==> config.mk <==
export PLATFORM = ihp-sg13g2
export DESIGN_NAME = debounce_multi
export DESIGN_NICKNAME = d
export VERILOG_FILES = /design/src/rtl/debounce_multi.sv
export SDC_FILE = /design/constraint.sdc
export NUM_CORES = 1
export LEC_CHECK = 0
export BUFFER_PORTS_ARGS = -buffer_cell sg13g2_buf_1
export CORE_MARGIN = 22
export CORE_UTILIZATION = 46
export DETAILED_ROUTE_END_ITERATION = 8
export GPL_TIMING_DRIVEN = 0
export PLACE_DENSITY = 0.7
export SLEW_MARGIN = 5
export SYNTH_ARGS = -nofsm -noshare
export SYNTH_HDL_FRONTEND = slang
export SYNTH_SLANG_ARGS = --single-unit
export TNS_END_PERCENT = 20
==> constraint.sdc <==
create_clock -name clk -period 3.3 [get_ports clk]
set_input_delay 0.495 -clock clk [delete_from_list [all_inputs] [get_ports clk]]
set_output_delay 0.495 -clock clk [all_outputs]
set_load 0.1 [all_outputs]
==> src/rtl/debounce_multi.sv <==
// ============================================================================
// Module      : debounce_multi
// Description : Multi-channel synchroniser/debouncer with per-channel edge
//               strobes and saturating event counters with sticky overflow.
// Revision    : 1.0 - initial release
// ============================================================================
`default_nettype none

module debounce_multi #(
    parameter int CHANNELS    = 4,
    parameter int CNT_WIDTH   = 8,
    parameter int SYNC_STAGES = 2,
    parameter int EVT_WIDTH   = 16,
    parameter int INIT_LEVEL  = 1
) (
    input  logic                          clk,
    input  logic                          rst,
    input  logic [CHANNELS-1:0]           sig,
    input  logic [CNT_WIDTH-1:0]          dbnc_len,
    input  logic [1:0]                    edge_mode,
    input  logic [CHANNELS-1:0]           clear,
    output logic [CHANNELS-1:0]           level,
    output logic [CHANNELS-1:0]           pulse,
    output logic [CHANNELS*EVT_WIDTH-1:0] evt_cnt,
    output logic [CHANNELS-1:0]           ovf
);

    localparam logic                 c_init    = (INIT_LEVEL != 0);
    localparam logic [CNT_WIDTH-1:0] c_cnt_one = {{(CNT_WIDTH-1){1'b0}}, 1'b1};
    localparam logic [EVT_WIDTH-1:0] c_evt_one = {{(EVT_WIDTH-1){1'b0}}, 1'b1};

    for (genvar i = 0; i < CHANNELS; i++) begin : g_ch
        logic [SYNC_STAGES-1:0] r_sync;
        logic [CNT_WIDTH-1:0]   r_cnt;
        logic                   r_level;
        logic                   r_pulse;
        logic [EVT_WIDTH-1:0]   r_evt;
        logic                   r_ovf;
        logic                   w_synced;
        logic                   w_pending;
        logic                   w_flip;
        logic                   w_event;

        always_ff @(posedge clk or posedge rst) begin
            if (rst) begin
                r_sync <= {SYNC_STAGES{c_init}};
            end else begin
                r_sync <= {r_sync[SYNC_STAGES-2:0], sig[i]};
            end
        end

        assign w_synced  = r_sync[SYNC_STAGES-1];
        assign w_pending = (w_synced != r_level);
        // >= so that lowering dbnc_len mid-count accepts on the next edge
        assign w_flip    = w_pending && (r_cnt >= dbnc_len);
        assign w_event   = w_flip && (r_level ? edge_mode[0] : edge_mode[1]);

        always_ff @(posedge clk or posedge rst) begin
            if (rst) begin
                r_cnt   <= '0;
                r_level <= c_init;
            end else begin
                if (!w_pending || w_flip) begin
                    r_cnt <= '0;
                end else begin
                    r_cnt <= r_cnt + c_cnt_one;
                end
                if (w_flip) begin
                    r_level <= ~r_level;
                end
            end
        end

        always_ff @(posedge clk or posedge rst) begin
            if (rst) begin
                r_pulse <= 1'b0;
                r_evt   <= '0;
                r_ovf   <= 1'b0;
            end else begin
                r_pulse <= w_event;
                if (clear[i]) begin
                    // a coincident event survives the clear
                    r_evt <= w_event ? c_evt_one : '0;
                    r_ovf <= 1'b0;
                end else if (w_event) begin
                    if (&r_evt) begin
                        r_ovf <= 1'b1;
                    end else begin
                        r_evt <= r_evt + c_evt_one;
                    end
                end
            end
        end

        assign level[i]                         = r_level;
        assign pulse[i]                         = r_pulse;
        assign ovf[i]                           = r_ovf;
        assign evt_cnt[i*EVT_WIDTH +: EVT_WIDTH] = r_evt;
    end

endmodule

`default_nettype wire

* Word level (Yosys, flattened, before mapping)
Cells that the tools add are included.
** Storage, ports and cells
- Input bits :: 20
- RAM bits :: 0
- ROM bits :: 0
- Memories kept :: 0
- Latch bits :: 0
- Output and inout port bits :: 76
- Logic and storage cells :: 120
- Flip-flop bits (word level) :: 116
** Operators by class
- Divide/modulo/power cells :: 0
- Multiply operators :: 0
- Add/sub/neg operators :: 8
- Bitwise logic cells :: 4
- Reduce and logical (&&, ||, !) cells :: 36
- Equal/unequal tests :: 8
- Shift operators :: 0
- $lt $le $gt $ge :: 4
- Muxes and demuxes :: 36
** Operator list (number)
- $mux W16 :: 12
- $add A16 B1 Y16 const B :: 4
- $reduce_and A16 Y1 :: 4
- $add A8 B1 Y8 const B :: 4
- $ge A8 B8 Y1 :: 4
- $mux W8 :: 4
- $mux W1 :: 20
- $reduce_and A2 Y1 :: 8
- $reduce_bool A2 Y1 :: 8
- $logic_and A1 B1 Y1 :: 8
- $ne A2 B2 Y1 const B :: 4
- $logic_not A1 Y1 :: 4
- $logic_or A1 B1 Y1 :: 4
- $ne A1 B1 Y1 :: 4
- $not A1 Y1 :: 4

* Depth between registers and ports, before layout
Gate-level depths: netlist of run 1.
- Word-level depth :: 5
- Gate-level depth with buffers :: 11
- Gate-level depth less buffers :: 8

* Least setup slack after synthesis of run 1
No wires, ideal clock.
- Kind :: flip-flop to flip-flop
- From :: register g_ch[3].r_evt[1]
- To :: register g_ch[3].r_evt[3]
- Arrival :: 1818 ps
- Buffers on the path :: 1
- Library setup time :: 122 ps
- Path slack :: 1360 ps
- Period minus slack after synthesis :: 1940 ps
- Stages on the path, launching flop included :: 9
- Required time :: 3178 ps
- Cells stage by stage :: dfrbpq_1 -> and4_2 -> nand4_1 -> nor4_2 -> nand3_1 -> and3_1 -> buf_4 -> nand3_1 -> mux2_1
** On the way
- Longest elaborated chain between the ends :: 4
- Elaborated cells on any way between the ends :: 7
- Classes of those cells :: add/sub (1); eq/ne (1); mux (3); reduce/logical (2)
** Ends and longest elaborated chain
- start: declaration :: line 37 : logic [EVT_WIDTH-1:0] r_evt;
- start signal: assignment :: line 83 : r_evt <= w_event ? c_evt_one : '0;
- start signal: assignment :: line 89 : r_evt <= r_evt + c_evt_one;
- $add A16 B1 Y16 :: line 89
- $mux W16 :: line 86 : if (&r_evt) begin
- $mux W16 :: line 85 : end else if (w_event) begin
- $mux W16 :: line 81 : if (clear[i]) begin
Several ways; a longest one is shown, not always the timed one. The select of a mux whose other input is x is not followed.
A chain may end at the register's enable or synchronous reset.

* Final worst setup path of run 1
- From :: input dbnc_len[3]
- To :: register g_ch[1].r_evt[14]
** On the way
- Longest elaborated chain between the ends :: 5
** Ends and longest elaborated chain
- start: declaration :: line 19 : input logic [CNT_WIDTH-1:0] dbnc_len,
- $ge A8 B8 Y1 :: line 55 : assign w_flip = w_pending && (r_cnt >= dbnc_len);
- $logic_and A1 B1 Y1 :: line 55
- $logic_and A1 B1 Y1 :: line 56 : assign w_event = w_flip && (r_level ? edge_mode[0] : edge_mode[1]);
- $reduce_bool A2 Y1 (no line)
- $reduce_and A2 Y1 (no line)
- end signal: assignment :: line 83
- end signal: assignment :: line 89
- end: declaration :: line 37
No other way between the ends.

==> out/results.ini, run 1 <==
[sta]
max_freq_mhz = 500
rsz0062_at_grt = no
setup_viol = 0
fin_crit_ps = 2000
slew_headroom = 0.820
worst_pin_slew_ps = 452
hold_violations = 0
finalClockSkew_ps = 8.47
finalCritPeriodShare = 0.606
final.setup.tns_ps = 0
report.final.slew_viol_count = 0
fanout_violations = 1

[detailed_routing]
route.detailed.wl_per_inst_um = 23.6
postRouteAntennaNets = 0
dr.pass1.iters = 4
vias = 5305
drt-metal2-wl_mm = 11.8
drc = 0
drt_iter0_drc = 214
wl_metal3_mm = 9.33
metal4WireLength_um = 186
routed_wl_mm = 21.3
vias_per_cell = 5.87

[finish]
n_antenna_cell = 0
fin_nets = 913
fin_cells = 903
drive_gt1_frac = 0.0687
syn_to_final_growth_pct = 21.7
fin_area_mm2 = 0.0139

[pwr]
ir_worst_vdd_uv = 4230
p_leak_nw = 732
p_per_area_mw_per_mm2 = 309
power.total_mw = 4.30

[hold_path]
hp-class = flop to flop

[cts]
ctsResizeCount = 0
cts.sinks = 116
path_clk_slew_ps = 20
tritoncts = done
cts_max_path_buffers = 3
clkLatencyLatePin_ps = 370
postCtsSetupBuffers = 0
cts_max_level = 5
numCtsBuffers = 49
ctsHoldBuffers = 0
root_buffer = buf_8

[setup_path]
end_kind = flop
start_kind = input port
arrival_ps = 2250
cp_max_fo = 8
worstPathRequired_ps = 3550
critPathKind = input port to flop

[synth]
synth-warning-count = 1
ys_ff_latch = 116
synth.top_cell.area_share = 0.498
ys_types = 31
avgSynthCellArea_um2 = 16.0
yosysTopAreaCell = dfrbpq_1
yosysSeqAreaShare = 0.498
synth.cell_area_mm2 = 0.0114
ys_top_cells_by_area = dfrbpq_1 (50%), nor2_1 (5.0%), xnor2_1 (4.1%), mux2_1 (3.7%), a21oi_1 (3.2%)
syn-num-nets = 736
synthCells = 716
ys.flop_type = dfrbpq_1

[run]
drv_cap = 0

[floorplan]
start_util = 0.468
die-area_mm2 = 0.0406
die_y_um = 202
row_count = 41
core_mm2 = 0.0244
ios = 96
die_x_um = 202
taps = 0

[global_routing]
grt_max_degree = 17
antenna_found_initial = 0
grt_usage = 0.0723
grt_pass1_wl_mm = 34.0
globalRoute.totalOverflow = 0
grt_pass1_vias = 5467

[placed_design]
dpl.hpwl_mm = 16.0
portBuffers = 89
dp_cells = 842
placed_area_mm2 = 0.0123
routabilityCongestion = 0.509

[status]
violations = max-fanout violations
status = finished, violations left

## metrics by stage
stage,worst slack [ps],util,hold slack (ps)
CTS,1340,0.570,192
detailed placement,959,0.506,184
global route,1190,0.570,194
global placement,-267,0.495,184
finish,1300,0.570,191
floorplan,608,-,184
## registers in the layout, indices dropped and copies added (netlist names)
name and flops:
g_ch.r_cnt 32, g_ch.r_evt 64, g_ch.r_level 4, g_ch.r_ovf 4
g_ch.r_pulse 4, g_ch.r_sync 8
## routing by layer
layer,up-vias,part of all wire,global-route usage
Metal5,-,0.00047,0
Metal4,4,0.0087,0
Metal3,63,0.44,0.114
Metal1,2881,-,-
Metal2,2357,0.55,0.183
## kinds of logic (layout without fill, tap and decap cells)
logic type | after synthesis | after routing | synth area share
AND/OR/NAND/NOR | 335 | 335 | 0.269
flip-flops | 116 | 116 | 0.498
buffers and inverters | 101 | 288 | 0.0578
AO/OA/AOI/OAI | 100 | 100 | 0.0873
XOR/XNOR | 41 | 41 | 0.0521
multiplexers | 23 | 23 | 0.0365
## area by class of cell
cell class	instances	area [µm²]
Fill cell	1335	10500
Clock inverter	12	65.3
Inverter	51	279
Multi-Input combinational cell	499	5080
Buffer	50	381
Timing Repair Buffer	126	914
Sequential cell	116	5680
Clock buffer	49	1500
## cell usage after synthesis, types with 6 or more instances
library cell,instances
a21oi_1,40
a221oi_1,10
a22oi_1,7
and2_1,27
and4_1,11
buf_1,43
buf_2,6
dfrbpq_1,116
inv_1,50
mux2_1,23
nand2_1,40
nand2b_1,19
nand3_1,40
nand4_1,18
nor2_1,79
nor2b_1,36
nor3_1,19
nor4_1,10
o21ai_1,37
or2_1,6
or3_1,17
xnor2_1,32
xor2_1,9
## cells in the final DEF (no fill, tap or decap), types with 2 or more instances in the layout
cell type	n
buf_16	16
a21o_1	5
or3_1	17
nand2_1	40
a22oi_1	7
a221oi_1	10
and4_2	2
buf_1	169
nor4_1	10
nor4_2	2
nor2b_1	36
nor3_1	19
buf_8	33
a21oi_1	40
xor2_1	9
and4_1	11
inv_1	62
or2_1	6
and2_1	27
nand3b_1	4
and3_1	5
nand3_1	40
nor2_1	79
nand2b_1	19
dfrbpq_1	116
xnor2_1	32
mux2_1	23
nand4_1	18
o21ai_1	37
buf_2	6
## worst max-delay path, cell delays in order
cell and delay [ps]:
buf_1 90, buf_1 200, nor2b_1 140, a221oi_1 50, a221oi_1 220, nor4_1 100
a21oi_1 110, buf_1 130, buf_1 180, buf_2 140, buf_1 180, nor2_1 80
mux2_1 130
## path summary, 6_finish.rpt
check                      cells after the start  slack (ps)                       endpoint                   startpoint
max                                           13        1300  g_ch[1].r_evt[14]$_DFFE_PP0P_                  dbnc_len[3]
min                                            0         190    g_ch[0].r_sync[1]$_DFF_PP1_  g_ch[0].r_sync[0]$_DFF_PP1_
max reg2reg                                   11        1520  g_ch[1].r_evt[14]$_DFFE_PP0P_   g_ch[1].r_cnt[2]$_DFF_PP0_
min reg2reg                                    0         190    g_ch[0].r_sync[1]$_DFF_PP1_  g_ch[0].r_sync[0]$_DFF_PP1_
max in group asynchronous                      5        2190   g_ch[2].r_evt[6]$_DFFE_PP0P_                          rst
min in group asynchronous                      3         560   g_ch[3].r_evt[2]$_DFFE_PP0P_                          rst
## power by group
| group | internal (mW) | switching [mW] | total [mW] |
|---|---|---|---|
| logic | 0.0875 | 0.175 | 0.263 |
| registers | 1.99 | 0.0391 | 2.03 |
| clock network | 1.44 | 0.567 | 2.01 |
Note: power is estimated with default switching activity, not from simulation.
==> run 2, diff against run 1 <==
==> constraint.sdc (replaced) <==
create_clock -name clk -period 2.1 [get_ports clk]
set_input_delay 0.315 -clock clk [delete_from_list [all_inputs] [get_ports clk]]
set_output_delay 0.315 -clock clk [all_outputs]
set_load 0.1 [all_outputs]
==> run 2 against run 1 <==
- the flow still finishes with violations (max-fanout violations)
- combinational power up 57%
- wire length up 0.35%
- non-clock buffer count did not move
- design area hardly changed
- die area stayed put
- global-route usage shrank 0.076 points
- sequential share of layout area about the same
- clock power up 56%
- count of clock-buffer cells in the layout did not move
- largest power group unchanged
==> out/results.ini, run 2 (synthesis gave the netlist of run 1 again) <==
[finish]
fin_area_mm2 = 0.0139  ; about the same
n_antenna_cell = 0  ; unchanged
final_util = 0.570  ; about the same
regMostFlops = g_ch.r_evt
fillers = 1332  ; -0.22%
syn_to_final_growth_pct = 21.8  ; about the same
fin_nets = 913  ; unchanged
reg.largest.list = g_ch.r_evt x64, g_ch.r_cnt x32, g_ch.r_sync x8
final_cell_mix = buf_1 (169), dfrbpq_1 (116), nor2_1 (79)
drive_gt1_frac = 0.0698  ; +0.00111
largest_reg_flops = 64  ; unchanged
final_common_cell = buf_1

[global_routing]
grt_pass1_vias = 5464  ; -0.055%
antenna_found_initial = 0  ; unchanged
grt_max_degree = 17  ; unchanged
grt_pass1_wl_mm = 33.7  ; -1.1%
grt_usage = 0.0715  ; -0.000756
globalRoute.totalOverflow = 0  ; unchanged

[setup_path]
worstPathRequired_ps = 2340  ; -1210 ps
startpoint = dbnc_len[3]
cp-endpoint = g_ch[1].r_evt[14]$_DFFE_PP0P_
crit_slowest_cell = a221oi_1
worst-path-buf-inv = 6  ; unchanged
r2r_end = g_ch[1].r_evt[14]$_DFFE_PP0P_
rr_worst_depth = 11  ; unchanged
crit_chain = buf_1 > buf_1 > nor2b_1 > a221oi_1 > a221oi_1 > nor4_1 > a21oi_1 > buf_1 > buf_1 > buf_2 > buf_1 > nor2_1 > mux2_1
arrival_ps = 2030  ; -220 ps
start_kind = input port
crit_top_cell = buf_1
r2r_slack_ps = 320  ; -1200 ps
crit_cells = 13  ; unchanged
critPathTopFamily = buffers and inverters
cp_max_fo = 8  ; unchanged
critPathKind = input port to flop
r2r_start = g_ch[1].r_cnt[2]$_DFF_PP0_
max_stage_delay_ps = 210  ; about the same
end_kind = flop

[sta]
rsz0062_at_grt = no
setup_viol = 0  ; unchanged
slew_headroom = 0.824  ; +0.00408
hold_violations = 0  ; unchanged
fin_crit_ps = 1790
fanout_violations = 1  ; unchanged
finalCritPeriodShare = 0.854
report.final.slew_viol_count = 0  ; unchanged
fin_hold_ws_ps = 61.8  ; -129 ps
max_freq_mhz = 558
finalClockSkew_ps = 16.6  ; +8.17 ps
worst_pin_slew_ps = 442  ; -10.2 ps

[cts]
ctsHoldBuffers = 0  ; unchanged
numCtsBuffers = 49  ; unchanged
postCtsSetupBuffers = 0  ; unchanged
ctsResizeCount = 0  ; unchanged
clkLatencyLatePin_ps = 370  ; about the same
root_buffer = buf_8
cts_max_path_buffers = 3  ; unchanged
path_clk_slew_ps = 20  ; about the same
cts.sinks = 116  ; unchanged
cts_max_level = 5  ; unchanged
tritoncts = done

[floorplan]
ios = 96  ; unchanged
die-area_mm2 = 0.0406  ; unchanged
row_count = 41  ; unchanged
start_util = 0.468  ; unchanged
die_y_um = 202  ; unchanged
die_x_um = 202  ; unchanged
taps = 0  ; unchanged
core_mm2 = 0.0244  ; unchanged

[placed_design]
dpl.hpwl_mm = 16.2  ; +0.93%
routabilityCongestion = 0.514  ; +1.0%
placed_area_mm2 = 0.0123  ; about the same
portBuffers = 89  ; unchanged

[detailed_routing]
postRouteAntennaNets = 0  ; unchanged
top_layer_used = Metal5
drt_iter0_drc = 247  ; +15%
drt-metal2-wl_mm = 11.3  ; -4.0%
drc = 0  ; unchanged
route.detailed.wl_per_inst_um = 23.7  ; +0.35%
metal4WireLength_um = 576  ; +210%
vias = 5312  ; +0.13%
wl_metal3_mm = 9.47  ; +1.6%
routed_wl_mm = 21.4  ; +0.35%
vias_per_cell = 5.88  ; +0.13%
dr.pass1.iters = 4  ; unchanged

[status]
status = finished, violations left
violations = max-fanout violations

[pwr]
ir_worst_vdd_uv = 6150  ; +45%
p_leak_nw = 731  ; -0.15%
p_per_area_mw_per_mm2 = 485  ; +57%

[hold_path]
hp-class = input port to flop

[run]
drv_cap = 0  ; unchanged

run 2: changes by cell type in the layout (fill, tap and decap cells not counted):
cell / previous run / this run
inv_2: 1 / 2
inv_1: 62 / 61
run 2: how the worst min path moves through the flow:
stage	from	end	slack, ps	cells after the start
final	sig[1]	g_ch[1].r_sync[0]$_DFF_PP1_	60	2
after global routing	sig[2]	g_ch[2].r_sync[0]$_DFF_PP1_	30	2
after CTS	sig[1]	g_ch[1].r_sync[0]$_DFF_PP1_	40	2
after detailed placement	g_ch[0].r_sync[0]$_DFF_PP1_	g_ch[0].r_sync[1]$_DFF_PP1_	190	0
after global placement	g_ch[0].r_sync[0]$_DFF_PP1_	g_ch[0].r_sync[1]$_DFF_PP1_	180	0
after floorplan	g_ch[0].r_sync[0]$_DFF_PP1_	g_ch[0].r_sync[1]$_DFF_PP1_	180	0
run 2: power by group:
group | total (mW) | internal (mW) | switching [mW]
clock | 3.14 | 2.27 | 0.872
sequential | 3.19 | 3.12 | 0.0639
combinational | 0.413 | 0.137 | 0.276
total | 6.74 | 5.53 | 1.21
run 2: area by class of cell:
class | instances | area (µm²) | share of cell area
plain buffers | 50 | 381 | 0.0274
clock buffers | 49 | 1500 | 0.108
clock inverters | 12 | 65.3 | 0.00470
inverters | 51 | 281 | 0.0202
multi-input cells | 499 | 5080 | 0.365
flip-flops and latches | 116 | 5680 | 0.409
repair buffers | 126 | 914 | 0.0658
run 2: metrics by stage:
| step | setup WS, ps | cells | TNS [ps] | total power [mW] |
|---|---|---|---|---|
| 2_1_floorplan | 160 | 716 | 0 | 3.52 |
| 3_3_place_gp | 61.3 | 805 | 0 | 3.61 |
| 5_1_grt | 148 | 903 | 0 | 6.98 |
| 4_1_cts | 312 | 903 | 0 | 6.80 |
| 3_5_place_dp | -60.6 | 842 | -348 | 3.63 |
| 6_report | 307 | 903 | 0 | 6.74 |
run 2: layer usage:
layer | global-route usage | vias up
Metal5 | 0 | -
Metal4 | 0.00100 | 4
Metal3 | 0.114 | 93
Metal2 | 0.178 | 2334
Metal1 | - | 2881
==> run 3, diff against run 2 <==
--- a/config.mk
+++ b/config.mk
@@ -11,6 +11,7 @@
 export DETAILED_ROUTE_END_ITERATION = 8
 export GPL_TIMING_DRIVEN = 0
 export PLACE_DENSITY = 0.7
+export REMOVE_ABC_BUFFERS = 1
 export SLEW_MARGIN = 5
 export SYNTH_ARGS = -nofsm -noshare
 export SYNTH_HDL_FRONTEND = slang
==> run 3 against run 2 <==
- the flow still finishes with violations (max-fanout violations)
- wire length increased by 5.7%
- combinational power decreased by 3%
- first-iteration DRC count increased by 12%
- core utilization decreased by 1.2 points
- non-clock buffer count decreased by 36
- clock power increased by 2%
==> out/results.ini, run 3 (synthesis gave the netlist of run 1 again) <==
[status]
status = finished, violations left
violations = max-fanout violations

[global_routing]
antenna_found_initial = 0  ; unchanged
grt_util_metal2 = 0.193  ; +0.0149
grt_use_metal4 = 0.00256  ; +0.00156
grt_max_degree = 17  ; unchanged
use_metal3 = 0.117  ; +0.00276
grt_pass1_vias = 5455  ; -0.16%
grt_usage = 0.0759  ; +0.00439
busiest_layer = Metal2
grt_pass1_wl_mm = 35.6  ; +5.7%
globalRoute.totalOverflow = 0  ; unchanged

[finish]
final_util = 0.558  ; -0.0115
final_common_cell = buf_1
drive_gt1_frac = 0.0634  ; -0.00633
reg.largest.list = g_ch.r_evt x64, g_ch.r_cnt x32, g_ch.r_sync x8
regMostFlops = g_ch.r_evt
largest_reg_flops = 64  ; unchanged
final_cell_mix = buf_1 (140), dfrbpq_1 (116), nor2_1 (79)
fin_cells = 867  ; -4.0%
syn_to_final_growth_pct = 19.3
fin_nets = 877  ; -3.9%
n_antenna_cell = 0  ; unchanged
fillers = 1338  ; +0.45%

[pwr]
p_int_mw = 5.52  ; -0.22%
p_per_area_mw_per_mm2 = 497  ; +2.5%
ir_worst_vdd_uv = 4100  ; -33%
swShare = 0.185  ; +0.00524
p_comb_frac = 0.059  ; -0.002
power.switching_mw = 1.25  ; +3.4%
clockPowerShare = 0.470  ; +0.004
seq_power_share = 0.470  ; -0.003
p_leak_nw = 753  ; +2.9%
power.total_mw = 6.77  ; +0.43%

[sta]
rsz0062_at_grt = no
final.setup.tns_ps = 0  ; unchanged
max_freq_mhz = 530  ; -5.0%
setup_viol = 0  ; unchanged
fin_crit_ps = 1890  ; +93.9 ps
hold_violations = 0  ; unchanged
finalClockSkew_ps = 9.31  ; -7.33 ps
worst_pin_slew_ps = 571  ; +130 ps
report.final.slew_viol_count = 0  ; unchanged
slew_headroom = 0.772  ; -0.0517
finalCritPeriodShare = 0.898  ; +0.0447
fanout_violations = 1  ; unchanged

[cts]
clkLatencyLatePin_ps = 370  ; about the same
ctsResizeCount = 0  ; unchanged
numCtsBuffers = 49  ; unchanged
postCtsSetupBuffers = 0  ; unchanged
cts_max_path_buffers = 3  ; unchanged
ctsHoldBuffers = 0  ; unchanged
path_clk_slew_ps = 20  ; about the same
cts.sinks = 116  ; unchanged
tritoncts = done
cts_max_level = 5  ; unchanged
root_buffer = buf_8

[hold_path]
hp-class = input port to flop

[floorplan]
die_x_um = 202  ; unchanged
row_count = 41  ; unchanged
die-area_mm2 = 0.0406  ; unchanged
die_y_um = 202  ; unchanged
taps = 0  ; unchanged
start_util = 0.468  ; unchanged
core_mm2 = 0.0244  ; unchanged
ios = 96  ; unchanged

[detailed_routing]
drc = 0  ; unchanged
wl_metal3_mm = 9.93  ; +4.8%
vias = 5407  ; +1.8%
dr.pass1.iters = 4  ; unchanged
drt-metal2-wl_mm = 12.0  ; +6.1%
route.detailed.wl_per_inst_um = 26.1  ; +10%
drt_iter0_drc = 277  ; +12%
metal4WireLength_um = 676  ; +17%
postRouteAntennaNets = 0  ; unchanged
vias_per_cell = 6.24  ; +6.0%
routed_wl_mm = 22.6  ; +5.7%

[setup_path]
critPathKind = flop to flop
cp_max_fo = 8  ; unchanged
arrival_ps = 2140  ; +110 ps
start_kind = flop
end_kind = flop
worstPathRequired_ps = 2350  ; about the same

[placed_design]
dpl.hpwl_mm = 16.6  ; +2.3%
dp_cells = 806  ; -4.3%
portBuffers = 95  ; +6.7%
routabilityCongestion = 0.523  ; +1.8%

[run]
drv_cap = 0  ; unchanged

## run 3: cell types whose count changed in the layout (fill, tap and decap cells not counted), sizes merged
cell	change
buf	-36
## run 3: final timing paths
path / from / endpoint / slack (ps) / cells past startpoint
worst max-delay path: g_ch[2].r_evt[1]$_DFFE_PP0P_ / g_ch[2].r_evt[12]$_DFFE_PP0P_ / 210 / 7
worst min-delay path: sig[2] / g_ch[2].r_sync[0]$_DFF_PP1_ / 50 / 2
worst max register to register: g_ch[2].r_evt[1]$_DFFE_PP0P_ / g_ch[2].r_evt[12]$_DFFE_PP0P_ / 210 / 7
worst min register to register: g_ch[1].r_sync[0]$_DFF_PP1_ / g_ch[1].r_sync[1]$_DFF_PP1_ / 190 / 0
max in group asynchronous: rst / g_ch[0].r_evt[1]$_DFFE_PP0P_ / 1040 / 6
min in group asynchronous: rst / g_ch[3].r_sync[1]$_DFF_PP1_ / 440 / 4
## run 3: final cells by class
cell class                 instances  area (µm²)  area share
multi-input combinational        499        5080       0.373
clock inverter                    12        65.3     0.00479
sequential                       116        5680       0.417
timing repair buffer             140        1020      0.0746
clock buffer                      49        1500       0.110
inverter                          51         279      0.0205
## run 3: through the flow
step | hold slack (ps) | setup WS, ps | area [µm²]
2_1_floorplan | 184 | -412 | 11000
3_3_place_gp | 186 | -1280 | 11700
3_5_place_dp | 184 | -19.0 | 12100
4_1_cts | 26.2 | 250 | 13600
5_1_grt | 22.6 | 110 | 13600
6_report | 52.5 | 213 | 13600
## run 3: layer usage
metal / share of wire / vias to the layer above
Metal1: - / 2811
Metal2: 0.53 / 2480
Metal3: 0.44 / 116
Metal4: 0.030 / 0
Metal5: 0 / -
## run 3: critical path, cell delays in order, from the launching register on
cell and delay (ps):
dfrbpq_1 230, nand4_1 240, nor4_1 290, nand4_1 450, nand2_1 200, nor3_1 120, nand2_1 80, mux2_1 170
## run 3: power groups by stage
stage	Sequential [mW]	Clock [mW]	Combinational [mW]
after floorplan	3.21	0	0.283
after global placement	3.22	0	0.372
after detailed placement	3.21	0	0.402
after CTS	3.19	3.21	0.406
after global routing	3.19	3.34	0.442
final	3.19	3.19	0.401
